File: src/rtl/mux_rr_reg_if.sv
// Handshake bundle between N producers, the mux_rr_reg merge point and one consumer.
//   d/v/rdy         : per-channel data, valid and ready (producer side)
//   mode/s          : selection control (0 = fixed channel s, 1 = round-robin)
//   y/y_valid/y_sel : registered output word, its valid flag and source channel
//   y_ready         : downstream ready
// master = the environment driving producers/consumer, slave = the merge block.
interface mux_rr_reg_if #(
  parameter int N = 4,
  parameter int W = 8
);
  localparam int SW = (N > 1) ? $clog2(N) : 1;

  logic [N*W-1:0] d;
  logic [N-1:0]   v;
  logic [N-1:0]   rdy;
  logic           mode;
  logic [SW-1:0]  s;
  logic [W-1:0]   y;
  logic           y_valid;
  logic           y_ready;
  logic [SW-1:0]  y_sel;

  modport master (
    output d, v, mode, s, y_ready,
    input  rdy, y, y_valid, y_sel
  );

  modport slave (
    input  d, v, mode, s, y_ready,
    output rdy, y, y_valid, y_sel
  );
endinterface

File: src/rtl/mux_rr_reg.sv
// N-channel merge with a one-entry registered output buffer.
// Fixed mode forwards channel s; round-robin mode grants the first valid
// channel at or after the rotating pointer.
// Ports:
//   clk   : rising-edge clock
//   rst_n : asynchronous active-low reset
//   bus   : mux_rr_reg_if slave modport (d, v, rdy, mode, s, y, y_valid, y_ready, y_sel)
module mux_rr_reg #(
  parameter int N = 4,
  parameter int W = 8,
  localparam int SW = (N > 1) ? $clog2(N) : 1
) (
  input  logic           clk,
  input  logic           rst_n,
  mux_rr_reg_if.slave    bus
);

  logic [W-1:0]  r_y;
  logic          r_valid;
  logic [SW-1:0] r_sel;
  logic [SW-1:0] r_ptr;

  logic          w_can_accept;
  logic          w_has_grant;
  logic [SW-1:0] w_grant;
  logic [N-1:0]  w_rdy;
  logic          w_xfer;

  // Gated with rst_n so that no ready is offered while reset is held.
  assign w_can_accept = rst_n & (~r_valid | bus.y_ready);

  always_comb begin
    w_has_grant = 1'b0;
    w_grant     = '0;
    if (!bus.mode) begin
      if (int'(bus.s) < N) begin
        w_has_grant = 1'b1;
        w_grant     = bus.s;
      end
    end else begin
      // Scan from the far end back toward ptr so the last hit is the
      // first valid channel in rotation order.
      for (int k = N - 1; k >= 0; k--) begin
        if (bus.v[(int'(r_ptr) + k) % N]) begin
          w_has_grant = 1'b1;
          w_grant     = SW'((int'(r_ptr) + k) % N);
        end
      end
    end
  end

  always_comb begin
    w_rdy = '0;
    if (w_can_accept && w_has_grant) begin
      w_rdy[w_grant] = 1'b1;
    end
  end

  assign w_xfer = w_can_accept & w_has_grant & bus.v[w_grant];

  always_ff @(posedge clk or negedge rst_n) begin
    if (!rst_n) begin
      r_y     <= '0;
      r_valid <= 1'b0;
      r_sel   <= '0;
      r_ptr   <= '0;
    end else if (w_xfer) begin
      r_y     <= bus.d[int'(w_grant)*W +: W];
      r_sel   <= w_grant;
      r_valid <= 1'b1;
      if (bus.mode) begin
        r_ptr <= (int'(w_grant) == N - 1) ? '0 : w_grant + 1'b1;
      end
    end else if (bus.y_ready) begin
      r_valid <= 1'b0;
    end
  end

  assign bus.rdy     = w_rdy;
  assign bus.y       = r_y;
  assign bus.y_valid = r_valid;
  assign bus.y_sel   = r_sel;

endmodule

File: src/flat_wrapper.sv
// flat-port wrapper written by rule: the top's interface ports become plain ports
module mux_rr_reg_flat 
#(
  parameter int N = 4,
  parameter int W = 8,
  localparam int SW = (N > 1) ? $clog2(N) : 1
)
  (clk, rst_n, bus_d, bus_v, bus_mode, bus_s, bus_y_ready, bus_rdy, bus_y, bus_y_valid, bus_y_sel);
  mux_rr_reg_if #(.N(N), .W(W)) bus_i ();
  input  logic clk;
  input  logic rst_n;
  input wire logic [$bits(bus_i.d)-1:0] bus_d;
  input wire logic [$bits(bus_i.v)-1:0] bus_v;
  input wire logic [$bits(bus_i.mode)-1:0] bus_mode;
  input wire logic [$bits(bus_i.s)-1:0] bus_s;
  input wire logic [$bits(bus_i.y_ready)-1:0] bus_y_ready;
  output wire logic [$bits(bus_i.rdy)-1:0] bus_rdy;
  output wire logic [$bits(bus_i.y)-1:0] bus_y;
  output wire logic [$bits(bus_i.y_valid)-1:0] bus_y_valid;
  output wire logic [$bits(bus_i.y_sel)-1:0] bus_y_sel;
  assign bus_i.d = bus_d;
  assign bus_i.v = bus_v;
  assign bus_i.mode = bus_mode;
  assign bus_i.s = bus_s;
  assign bus_i.y_ready = bus_y_ready;
  assign bus_rdy = bus_i.rdy;
  assign bus_y = bus_i.y;
  assign bus_y_valid = bus_i.y_valid;
  assign bus_y_sel = bus_i.y_sel;
  mux_rr_reg #(.N(N), .W(W)) u_core (.clk(clk), .rst_n(rst_n), .bus(bus_i));
endmodule
File: config.mk
export PLATFORM = ihp-sg13g2
export DESIGN_NAME = mux_rr_reg_flat
export DESIGN_NICKNAME = d
export VERILOG_FILES = /design/src/rtl/mux_rr_reg_if.sv /design/src/rtl/mux_rr_reg.sv /design/src/flat_wrapper.sv
export SDC_FILE = /design/constraint.sdc
export NUM_CORES = 1
export LEC_CHECK = 0
export BUFFER_PORTS_ARGS = -buffer_cell sg13g2_buf_2
export CORE_MARGIN = 25
export CORE_UTILIZATION = 50
export CTS_CLUSTER_SIZE = 4
export DETAILED_ROUTE_END_ITERATION = 8
export GPL_TIMING_DRIVEN = 0
export PLACE_DENSITY = 0.82
export SLEW_MARGIN = 20
export SYNTH_ARGS = -nofsm -noshare
export SYNTH_HDL_FRONTEND = slang
export SYNTH_SLANG_ARGS = --single-unit
File: constraint.sdc
create_clock -name clk -period 4.09 [get_ports clk]
set_input_delay 0 -clock clk [delete_from_list [all_inputs] [get_ports clk]]
set_output_delay 0 -clock clk [all_outputs]
set_load 0.005 [all_outputs]
# Word level (Yosys, flattened, before mapping)
# Cells that the tools add are included.
[word_totals]
wordCells = 60
inputBits = 42
regBits = 13
output_inout_bits = 15
[op_classes]
order_cmp = 6
add_sub_neg = 4
reduce_logical = 7
n_bitwise = 8
n_mux = 29
n_shift = 1
eq_ne = 1
[op_table]
columns = ["op", "count"]
rows = [
  ["indexed part select 32 x 6 -> 8 bit", 1],
  ["2-to-1 mux 1 bit", 16],
  ["less-than comparator 3 x 4 -> 1 bit, second input constant", 3],
  ["2-to-1 mux 2 bit", 6],
  ["binary-select mux 1 bit (select 2 bit)", 5],
  ["less-than comparator 2 x 3 -> 1 bit, second input constant", 2],
  ["OR reduction 2 bit", 3],
  ["adder 2 x 1 -> 2 bit, second input constant", 2],
  ["adder 2 bit, second input constant", 2],
  ["2-to-1 mux 4 bit", 1],
  ["bitwise AND 1 bit", 3],
  ["bitwise AND 1 bit, first input constant", 3],
  ["demux 1 bit (select 2 bit)", 1],
  ["equality test 2 x 1 -> 1 bit, second input constant", 1],
  [">= comparator 2 x 1 -> 1 bit, second input constant", 1],
  ["logical AND 1 bit", 2],
  ["AND reduction 2 bit", 1],
  ["nonzero test 2 bit", 1],
  ["NOT 1 bit", 1],
  ["bitwise OR 1 bit", 1],
]

# Logic depth before layout (Yosys ltp)
# Gate-level depths: netlist of run 1.
[depth]
word_depth = 16
depth_mapped = 10
depth_no_buf = 7

# Least setup slack after synthesis of run 1
# Ideal clock, no wire load.
[synth_timing]
kind = "reg2reg"
start = "register u_core.r_ptr[1]"
end = "register u_core.r_sel[1], in the netlist u_core.bus.y_sel[1]"
path_buffers = 2
slack_ps = 2781
period_less_slack_ps = 1309
path_stages_with_launch = 10
required_ps = 3968
arrival_ps = 1187
setup_time_ps = 122
cell_sequence = "dfrbpq_1 inv_1 a21oi_1 a21oi_1 a221oi_1 and2_1 buf_8 or2_1 buf_8 mux2_1"
[synth_via]
elab_chain_len = 12
elab_cells_between_ends = 28
cone_classes = "add/sub: 3; mux: 23; bitwise: 2"
[synth_rtl]
columns = ["element", "line", "text"]
rows = [
  ["start, declared", "mux_rr_reg.sv:21", "logic [SW-1:0] r_ptr;"],
  ["start signal, assigned", "mux_rr_reg.sv:72", "r_ptr <= (int'(w_grant) == N - 1) ? '0 : w_grant + 1'b1;"],
  ["adder 2 bit", "mux_rr_reg.sv:44, mux_rr_reg.sv:46", ""],
  ["binary-select mux 1 bit (select 2 bit)", "mux_rr_reg.sv:44", "if (bus.v[(int'(r_ptr) + k) % N]) begin"],
  ["2-to-1 mux 1 bit (not written as such) (2 in series)", "mux_rr_reg.sv:44", ""],
  ["2-to-1 mux 2 bit (4 in series)", "mux_rr_reg.sv:44", ""],
  ["2-to-1 mux 2 bit", "mux_rr_reg.sv:35", "if (!bus.mode) begin"],
  ["binary-select mux 1 bit (select 2 bit)", "mux_rr_reg.sv:59", "assign w_xfer = w_can_accept & w_has_grant & bus.v[w_grant];"],
  ["2-to-1 mux 1 bit (not written as such)", "mux_rr_reg.sv:59", ""],
  ["bitwise AND 1 bit", "mux_rr_reg.sv:59", ""],
  ["end signal, assigned", "mux_rr_reg.sv:69", "r_sel <= w_grant;"],
  ["end, declared", "mux_rr_reg.sv:20", "logic [SW-1:0] r_sel;"],
]
# Several ways; a longest one is shown, not always the timed one. The select of a mux whose other input is x is not followed.
# A chain may end at the register's enable or synchronous reset.

# Worst setup path in the final report of run 1
[layout_timing]
start = "register u_core.r_ptr[1]"
end = "register u_core.r_y[5], in the netlist u_core.bus.y[5]"
[layout_via]
elab_chain_len = 12
elab_cells_between_ends = 29
cone_classes = "add/sub: 3; shift: 1; mux: 23; bitwise: 2"
[layout_rtl]
columns = ["element", "line", "text"]
rows = [
  ["branches (longest 12 deep; another with adder 2 bit)", "-", ""],
  ["end signal, assigned", "mux_rr_reg.sv:68", "r_y <= bus.d[int'(w_grant)*W +: W];"],
  ["end, declared", "mux_rr_reg.sv:18", "logic [W-1:0] r_y;"],
]
# Several ways; the timed one is not identified. The select of a mux whose other input is x is not followed.

==> results.yml, run 1 <==
worst_hold_path:
  hold_class: "input pin to register"
  hold_end: "u_core.bus.y_valid"
  whs_path_depth: 3
  hp-start: "bus_y_ready"
sta:
  finClkSkew_ps: 4.39
  setup_tns_ps: 0
  drv_fanout: 0
  drv_slew: 0
  rsz0062_at_grt: "false"
  finalCritPeriodShare_pct: 46.9
  layout_min_cycle_time_ps: 1920
  worstMarginPinSlew_ps: 228
  fmax_mhz: 522
  finalSetupViolCount: 0
  slew_headroom_pct: 90.9
  whs_ps: 46.0
  final_hold_viol_count: 0
  fin_ws_ps: 2170
synthesis:
  synth_nets: 175
  netlist_instances: 133
  synth_cell_types: 29
  synthesis.area_um2: 2000
  avgSynthCellArea_um2: 15.0
  ys_seq_elements: 13
  ys_seq_area_share_pct: 31.9
  synth_top_area_share_pct: 31.9
  synth.top_cells.by_area: "dfrbpq_1 32%, mux2_1 15%, buf_8 5.9%, a22oi_1 5.4%, a21oi_1 5.0%"
  synth_top_cell_by_area: "dfrbpq_1"
  yosysWarningCount: 1
clock_network:
  cts_setup_buffers: 0
  clk_latency_ps: 180
  clock_path_buffers: 2
  clkTransAtPathRegs_ps: 80
  clockRootBuffer: "buf_2"
  cts_tree: "done"
  cts.sinks: 13
  htreeDepth: 1
  cts_resized: 0
  numCtsBuffers: 3
  cts_hold_buffers: 0
detailed_routing:
  ant_nets: 0
  first_pass_iters: 4
  metal2_length_mm: 3.15
  metal4_length_um: 242
  drt_wl_total_mm: 5.76
  wire_per_inst_um: 28.8
  vias: 1237
  drt_iter0_markers: 151
  wl_metal3_mm: 2.36
  drc: 0
  via_per_inst: 6.19
floorplan:
  io_pins: 57
  dieHeight_um: 113
  taps: 0
  core_area_um2: 3770
  rows: 16
  start_util_pct: 52.9
  fp.dieW_um: 113
  die_area_um2: 12800
placed_design:
  placed_cells: 196
  io_buffer_count: 54
  place_ws_ps: 2200
  post-dp-hpwl_mm: 4.92
  gp_congestion: 0.579
global_route:
  grt-busiest-layer: "Metal2"
  grt_pass1_wl_mm: 8.45
  use_metal3_pct: 8.56
  grt_max_degree: 9
  grtUsageTotal_pct: 6.14
  use_metal4_pct: 0
  antenna_found_initial: 0
  first_global_vias: 1220
  metal2_usage_pct: 17.1
  gr-total-overflow: 0
critical_path:
  r2r_cells: 11
  regToRegEndpoint: "u_core.bus.y[5]"
  critPathLaunchType: "register"
  r2r_slack_ps: 2170
  end_kind: "register"
  required_ps: 4150
  path_max_fanout: 8
  criticalPathCategory: "register to register"
  worstPathArrival_ps: 1980
  r2r_start: "u_core.r_ptr[1]"
final_layout:
  post_route_cells_drive_above_1_share_pct: 36.0
  area_growth_pct: 29.4
  instances_no_fill: 200
  num_antenna_cells: 0
  nets: 243
pwr:
  powerDensity_nw_per_um2: 207
  p_leak_nw: 88.4
  ir_worst_vdd_v: 0.00112
status:
  status: "completed"
run:
  cap_violations: 0
[sequential cells by signal (all words and copies together) (netlist names)]
signal / cells
u_core.bus.y: 8
u_core.bus.y_sel: 2
u_core.bus.y_valid: 1
u_core.r_ptr: 2
[worst max-delay path by stage]
stage                         start                  end  slack [ps]
floorplan           u_core.r_ptr[1]  u_core.bus.y_sel[1]        2780
global placement    u_core.r_ptr[1]  u_core.bus.y_sel[1]        2550
detailed placement            rst_n      u_core.bus.y[5]        2200
CTS                 u_core.r_ptr[1]      u_core.bus.y[5]        2180
global route        u_core.r_ptr[1]      u_core.bus.y[5]        1980
finish              u_core.r_ptr[1]      u_core.bus.y[5]        2170
[cell families (layout without fill, tap and decap cells)]
| family | Yosys count | count (layout) | synth area share (%) |
|---|---|---|---|
| DFF | 13 | 13 | 31.9 |
| AOI/OAI and AO/OA | 42 | 42 | 22.2 |
| muxes | 17 | 17 | 15.4 |
| buffers and inverters | 22 | 89 | 11.4 |
| and+or+nand+nor | 38 | 38 | 18.3 |
| xor gates and xnor gates | 1 | 1 | 0.727 |
[power by group]
part / total (mW) / switching (mW) / internal (mW)
logic: 0.219 / 0.102 / 0.117
clock network: 0.0425 / 0.0269 / 0.0155
registers: 0.275 / 0.0265 / 0.248
[synth_stat cells]
cell      count
nor2_1        6
inv_1        14
or4_1         1
inv_4         1
mux2_1       17
a22oi_1      10
nor3_1        1
nand3_1       4
nand2b_2      2
xor2_1        1
nand2_1       6
a21oi_2       1
a21o_1        5
nor2_2        1
a221oi_1      3
nand2b_1      4
nor2b_2       2
a21oi_1      11
dfrbpq_1     13
buf_8         5
a21o_2        1
and2_1        4
buf_2         1
nor2b_1       1
buf_4         1
o21ai_1      11
or2_1         2
and4_1        1
and3_1        3
[layout make-up]
type                    count  area [um2]
plain buffers               7         142
fillers                   210        1190
clock buffers               3        27.2
inverters                  15        87.1
repair buffers             63         555
flip-flops and latches     13         637
clock inverters             1        5.44
multi-input cells          98        1130
[routing by layer]
metal   vias to the layer above  part of all wire (%)
Metal5                        -                     0
Metal4                        0                   4.2
Metal3                       56                    41
Metal2                      567                    55
Metal1                      614                     -
[through the flow]
stage          instance area [um2]  total power [mW]  utilization, %
6_report                      2590             0.536            68.5
2_1_floorplan                 2000             0.400               -
3_5_place_dp                  2550             0.496            67.6
3_3_place_gp                  2490             0.482            65.9
5_1_grt                       2590             0.566            68.5
4_1_cts                       2590             0.537            68.5
[worst max-delay path: stages, from the launching register on]
cell and delay (ps):
dfrbpq_1 290, inv_1 140, a21oi_1 120, a21oi_1 120
a221oi_1 240, and2_1 160, buf_8 80, buf_1 170
or2_1 140, buf_8 80, buf_1 170, o21ai_1 100
[layout by cell type (no fill, tap or decap)]
cell,synthesis,routed
a21o_1,5,5
a21o_2,1,1
a21oi_1,11,11
a21oi_2,1,1
a221oi_1,3,3
a22oi_1,10,10
and2_1,4,4
and3_1,3,3
and4_1,1,1
buf_1,0,9
buf_2,1,58
buf_4,1,1
buf_8,5,5
dfrbpq_1,13,13
inv_1,14,15
inv_4,1,1
mux2_1,17,17
nand2_1,6,6
nand2b_1,4,4
nand2b_2,2,2
nand3_1,4,4
nor2_1,6,6
nor2_2,1,1
nor2b_1,1,1
nor2b_2,2,2
nor3_1,1,1
o21ai_1,11,11
or2_1,2,2
or4_1,1,1
xor2_1,1,1
(Power assumes the default switching activity.)
==> run 2, diff against run 1 <==
CORE_UTILIZATION = 49   (was 50)
PLACE_DENSITY = 0.8   (was 0.82)
clock period = 1.8 ns   (was 4.09 ns; I/O delays follow)
==> run 2 against run 1 <==
Effect of this change:
- core utilization fell by 0.66 points
- clock power rose by 120%
- setup slack got worse by 2000 ps
- sequential power rose by 130%
- maximum frequency rose by 14%
- non-clock buffer count rose by 1
- first-iteration DRC count fell by 7.3%
- final cell count rose by 0.50%
- clock-buffer cell count did not move
- global-route usage fell by 0.15 points
- critical endpoint is now u_core.bus.y[1]
- largest cell class unchanged
==> results.yml, run 2 (synthesized netlist as in run 1, its figures left out) <==
global_route:
  gr-total-overflow: 0
  grtUsageTotal_pct: 5.99
  grt_max_degree: 9
  first_global_vias: 1235
  grt_pass1_wl_mm: 8.41
  antenna_found_initial: 0
sta:
  finClkSkew_ps: 14.6
  final_hold_viol_count: 0
  setup_tns_ps: 0
  finalCritPeriodShare_pct: 93.1
  slew_headroom_pct: 90.2
  finalSetupViolCount: 0
  rsz0062_at_grt: "false"
  fmax_mhz: 597
  layout_min_cycle_time_ps: 1680
  worstMarginPinSlew_ps: 245
  drv_slew: 0
  drv_fanout: 0
status:
  status: "completed"
pwr:
  p_leak_nw: 93.5
  power.switching_mw: 0.348
  clkPwrFrac_pct: 7.7
  powerDensity_nw_per_um2: 469
  p_seq_share_pct: 51.4
  swShare_pct: 28.5
  total_power_mw: 1.22
  comb_power_share_pct: 40.8
  intPower_mw: 0.872
  ir_worst_vdd_v: 0.00354
clock_network:
  cts.sinks: 13
  cts_hold_buffers: 0
  clockRootBuffer: "buf_2"
  numCtsBuffers: 3
  cts_tree: "done"
  htreeDepth: 1
  clkTransAtPathRegs_ps: 80
  clock_path_buffers: 2
  clk_latency_ps: 180
critical_path:
  regToRegEndpoint: "u_core.bus.y[1]"
  r2r_cells: 11
  r2r_slack_ps: 120
  end_kind: "register"
  path_max_fanout: 8
  required_ps: 1850
  r2r_start: "u_core.r_ptr[0]"
  criticalPathCategory: "register to register"
  worstPathArrival_ps: 1720
  critPathLaunchType: "register"
final_layout:
  post_route_cells_drive_above_1_share_pct: 37.8
  nets: 244
  instances_no_fill: 201
  fillers: 204
  layout_common_cells: "60 x buf_2, 17 x mux2_1, 15 x inv_1"
  area_growth_pct: 30.2
  num_antenna_cells: 0
  fin_area_um2: 2600
  largest_register_ffs: 8
  final_common_cell: "buf_2"
  fin_util_pct: 67.9
detailed_routing:
  first_pass_iters: 4
  wire_per_inst_um: 28.2
  vias: 1220
  ant_nets: 0
  drt_wl_total_mm: 5.68
  drc: 0
  drt_iter0_markers: 140
  via_per_inst: 6.07
floorplan:
  die_area_um2: 13000
  start_util_pct: 52.1
  taps: 0
  dieHeight_um: 114
  fp.dieW_um: 114
  rows: 16
  io_pins: 57
  core_area_um2: 3830
worst_hold_path:
  hold_end: "u_core.bus.y_valid"
  hp-start: "bus_y_ready"
  hold_class: "input pin to register"
  whs_path_depth: 3
placed_design:
  place_area_um2: 2550
  io_buffer_count: 54
  gp_congestion: 0.618
  placed_cells: 196
  post-dp-hpwl_mm: 4.86
run:
  cap_violations: 0
-- run 2: how the worst max path moves through the flow --
stage / start / end / slack (ps) / cells after the start
6_report: u_core.r_ptr[0] / u_core.bus.y[1] / 120 / 11
3_3_place_gp: u_core.r_ptr[1] / u_core.bus.y_sel[1] / 270 / 9
3_5_place_dp: rst_n / u_core.bus.y[1] / -110 / 12
4_1_cts: u_core.r_ptr[1] / u_core.bus.y[1] / 1 / 11
2_1_floorplan: u_core.r_ptr[1] / u_core.bus.y_sel[1] / 490 / 9
5_1_grt: u_core.r_ptr[0] / u_core.bus.y[1] / 2 / 11
-- run 2: layer usage --
metal | track usage, % | wire length, um | vias up
Metal5 | 0 | 0 | -
Metal4 | 0.225 | 168 | 0
Metal3 | 8.22 | 2330 | 36
Metal2 | 16.6 | 3180 | 569
Metal1 | - | - | 615
-- run 2: what timing repair did --
item / in CTS / in global routing
pin swaps: 1 / 0
setup endpoints to repair: 8 / 9
setup buffers: 1 / 0
resized for setup: 0 / 4
-- run 2: worst max-delay path: stages, from the launching register on --
cell and delay [ps]:
dfrbpq_2 230, nand2b_2 130, a21o_1 150, a221oi_1 170, o21ai_1 80, and4_1 110, buf_8 80, buf_1 150
or2_1 150, buf_8 80, buf_2 120, o21ai_1 120
-- run 2: final cells by class --
class                   instances  area [um2]  share of cell area [%]
plain buffers                   7         142                    5.44
repair buffers                 64         566                    21.8
clock inverters                 1        5.44                   0.209
flip-flops and latches         13         640                    24.6
inverters                      15        87.1                    3.35
multi-input cells              98        1130                    43.5
clock buffers                   3        27.2                    1.05
-- run 2: power groups by stage --
stage	Clock (mW)	Sequential [mW]	Combinational (mW)
5_1_grt	0.107	0.641	0.549
4_1_cts	0.0960	0.624	0.500
3_5_place_dp	0	0.633	0.495
3_3_place_gp	0	0.627	0.468
6_report	0.0942	0.627	0.498
2_1_floorplan	0	0.620	0.289
-- run 2: through the flow --
stage | setup WS, ps | hold slack, ps
global placement | 267 | 232
CTS | 1.20 | 54.0
global route | 2.09 | 50.8
finish | 124 | 62.5
floorplan | 491 | 97.0
detailed placement | -106 | 236
==> run 3, diff against run 2 <==
RECOVER_POWER = 100   (was not set)
clock period = 1.7 ns   (was 1.8 ns; I/O delays follow)
==> run 3 against run 2 <==
Effect of this change:
- sequential power grew 5.3%
- routed wire length grew 0.39%
- global-route usage is the same
- clock skew grew 2.5 ps
- final cell count grew 3.0%
==> results.yml, run 3 (synthesized netlist as in run 1, its figures left out) <==
status:
  status: "completed"
sta:
  finalCritPeriodShare_pct: 93.2
  slew_headroom_pct: 90.3
  setup_tns_ps: 0
  rsz0062_at_grt: "false"
  drv_fanout: 0
  fmax_mhz: 631
  finClkSkew_ps: 17.2
  drv_slew: 0
  fin_ws_ps: 115
  layout_min_cycle_time_ps: 1580
  finalSetupViolCount: 0
  worstMarginPinSlew_ps: 243
  final_hold_viol_count: 0
final_layout:
  layout_common_cells: "46 x buf_2, 28 x buf_1, 17 x mux2_1, 15 x inv_1"
  area_growth_pct: 31.1
  post_route_cells_drive_above_1_share_pct: 30.0
  largest_register_ffs: 8
  num_antenna_cells: 0
  nets: 250
  final_common_cell: "buf_2"
  fin_area_um2: 2620
global_route:
  first_global_vias: 1235
  grt_max_degree: 9
  grt_pass1_wl_mm: 8.41
  grtUsageTotal_pct: 5.99
  gr-total-overflow: 0
  antenna_found_initial: 0
detailed_routing:
  metal2_length_mm: 3.06
  vias: 1248
  first_pass_iters: 4
  metal4_length_um: 307
  via_per_inst: 6.03
  wire_per_inst_um: 27.5
  ant_nets: 0
  drt_iter0_markers: 96
  drc: 0
  wl_metal3_mm: 2.34
  drt_wl_total_mm: 5.70
placed_design:
  io_buffer_count: 54
  gp_congestion: 0.618
  place_ws_ps: -206
  place_area_um2: 2550
  post-dp-hpwl_mm: 4.86
critical_path:
  critPathLaunchType: "register"
  path_max_fanout: 8
  criticalPathCategory: "register to register"
  r2r_cells: 11
  worstPathArrival_ps: 1640
  required_ps: 1750
  end_kind: "register"
worst_hold_path:
  hold_class: "input pin to register"
  whs_path_depth: 3
floorplan:
  dieHeight_um: 114
  rows: 16
  taps: 0
  fp.dieW_um: 114
  die_area_um2: 13000
  core_area_um2: 3830
  io_pins: 57
  start_util_pct: 52.1
clock_network:
  clock_path_buffers: 2
  clkTransAtPathRegs_ps: 90
  cts_tree: "done"
  htreeDepth: 1
  cts.sinks: 13
  clockRootBuffer: "buf_2"
  numCtsBuffers: 3
  clk_latency_ps: 180
pwr:
  powerDensity_nw_per_um2: 492
  ir_worst_vdd_v: 0.00435
  p_leak_nw: 90.8
  total_power_mw: 1.29
run:
  cap_violations: 0
==> run 3: cell types whose count changed in the layout (fill, tap and decap cells not counted) <==
cell,change
buf_2,-14
buf_1,+20
==> run 3: cell type report <==
| cell class | instances | area (um2) |
|---|---|---|
| Timing Repair Buffer | 70 | 591 |
| Buffer | 7 | 134 |
| Inverter | 15 | 87.1 |
| Fill cell | 212 | 1210 |
| Clock buffer | 3 | 27.2 |
| Sequential cell | 13 | 640 |
| Clock inverter | 1 | 5.44 |
| Multi-Input combinational cell | 98 | 1130 |
==> run 3: path summary, 6_finish.rpt <==
kind / from / end / slack (ps)
max reg2reg: u_core.r_ptr[0] / u_core.bus.y[1] / 120
max in group asynchronous: rst_n / u_core.bus.y[7] / 1180
min: bus_y_ready / u_core.bus.y_valid / 60
min reg2reg: u_core.bus.y[2] / u_core.bus.y[2] / 320
max: u_core.r_ptr[0] / u_core.bus.y[1] / 120
min in group asynchronous: rst_n / u_core.bus.y[6] / 240
==> run 3: per-stage QoR <==
step / std cells / util (%) / hold WS [ps]
3_3_place_gp: 187 / 64.9 / 232
3_5_place_dp: 196 / 66.6 / 236
6_report: 207 / 68.3 / 62.8
2_1_floorplan: 133 / - / 97.0
5_1_grt: 207 / 68.3 / 50.8
4_1_cts: 201 / 67.8 / 53.9
==> run 3: worst max-delay path, stage by stage, from the launching register on <==
cell	delay [ps]
dfrbpq_2	230
nand2b_2	130
a21o_1	150
a221oi_1	160
o21ai_1	80
and4_1	110
buf_8	80
buf_2	110
or2_1	130
buf_8	80
buf_4	90
o21ai_1	120
==> run 3: repair_timing <==
item | in CTS | in global routing
setup buffers | 1 | 6
endpoints found under the setup margin | 9 | 9
pin swaps | 1 | 3
resized for setup | 3 | 3
hold buffers | 0 | 0
==> run 3: report_power, final <==
group	internal (mW)	switching [mW]	total, mW
logic	0.276	0.251	0.527
clock network	0.0374	0.0634	0.101
registers	0.601	0.0588	0.660
total	0.915	0.373	1.29
==> run 3: metal layers <==
metal,global-route usage [%],vias to the layer above,share of wire [%]
Metal3,8.22,58,41
Metal5,0,-,0
Metal1,-,625,-
Metal4,0.225,0,5.4
Metal2,16.6,565,54
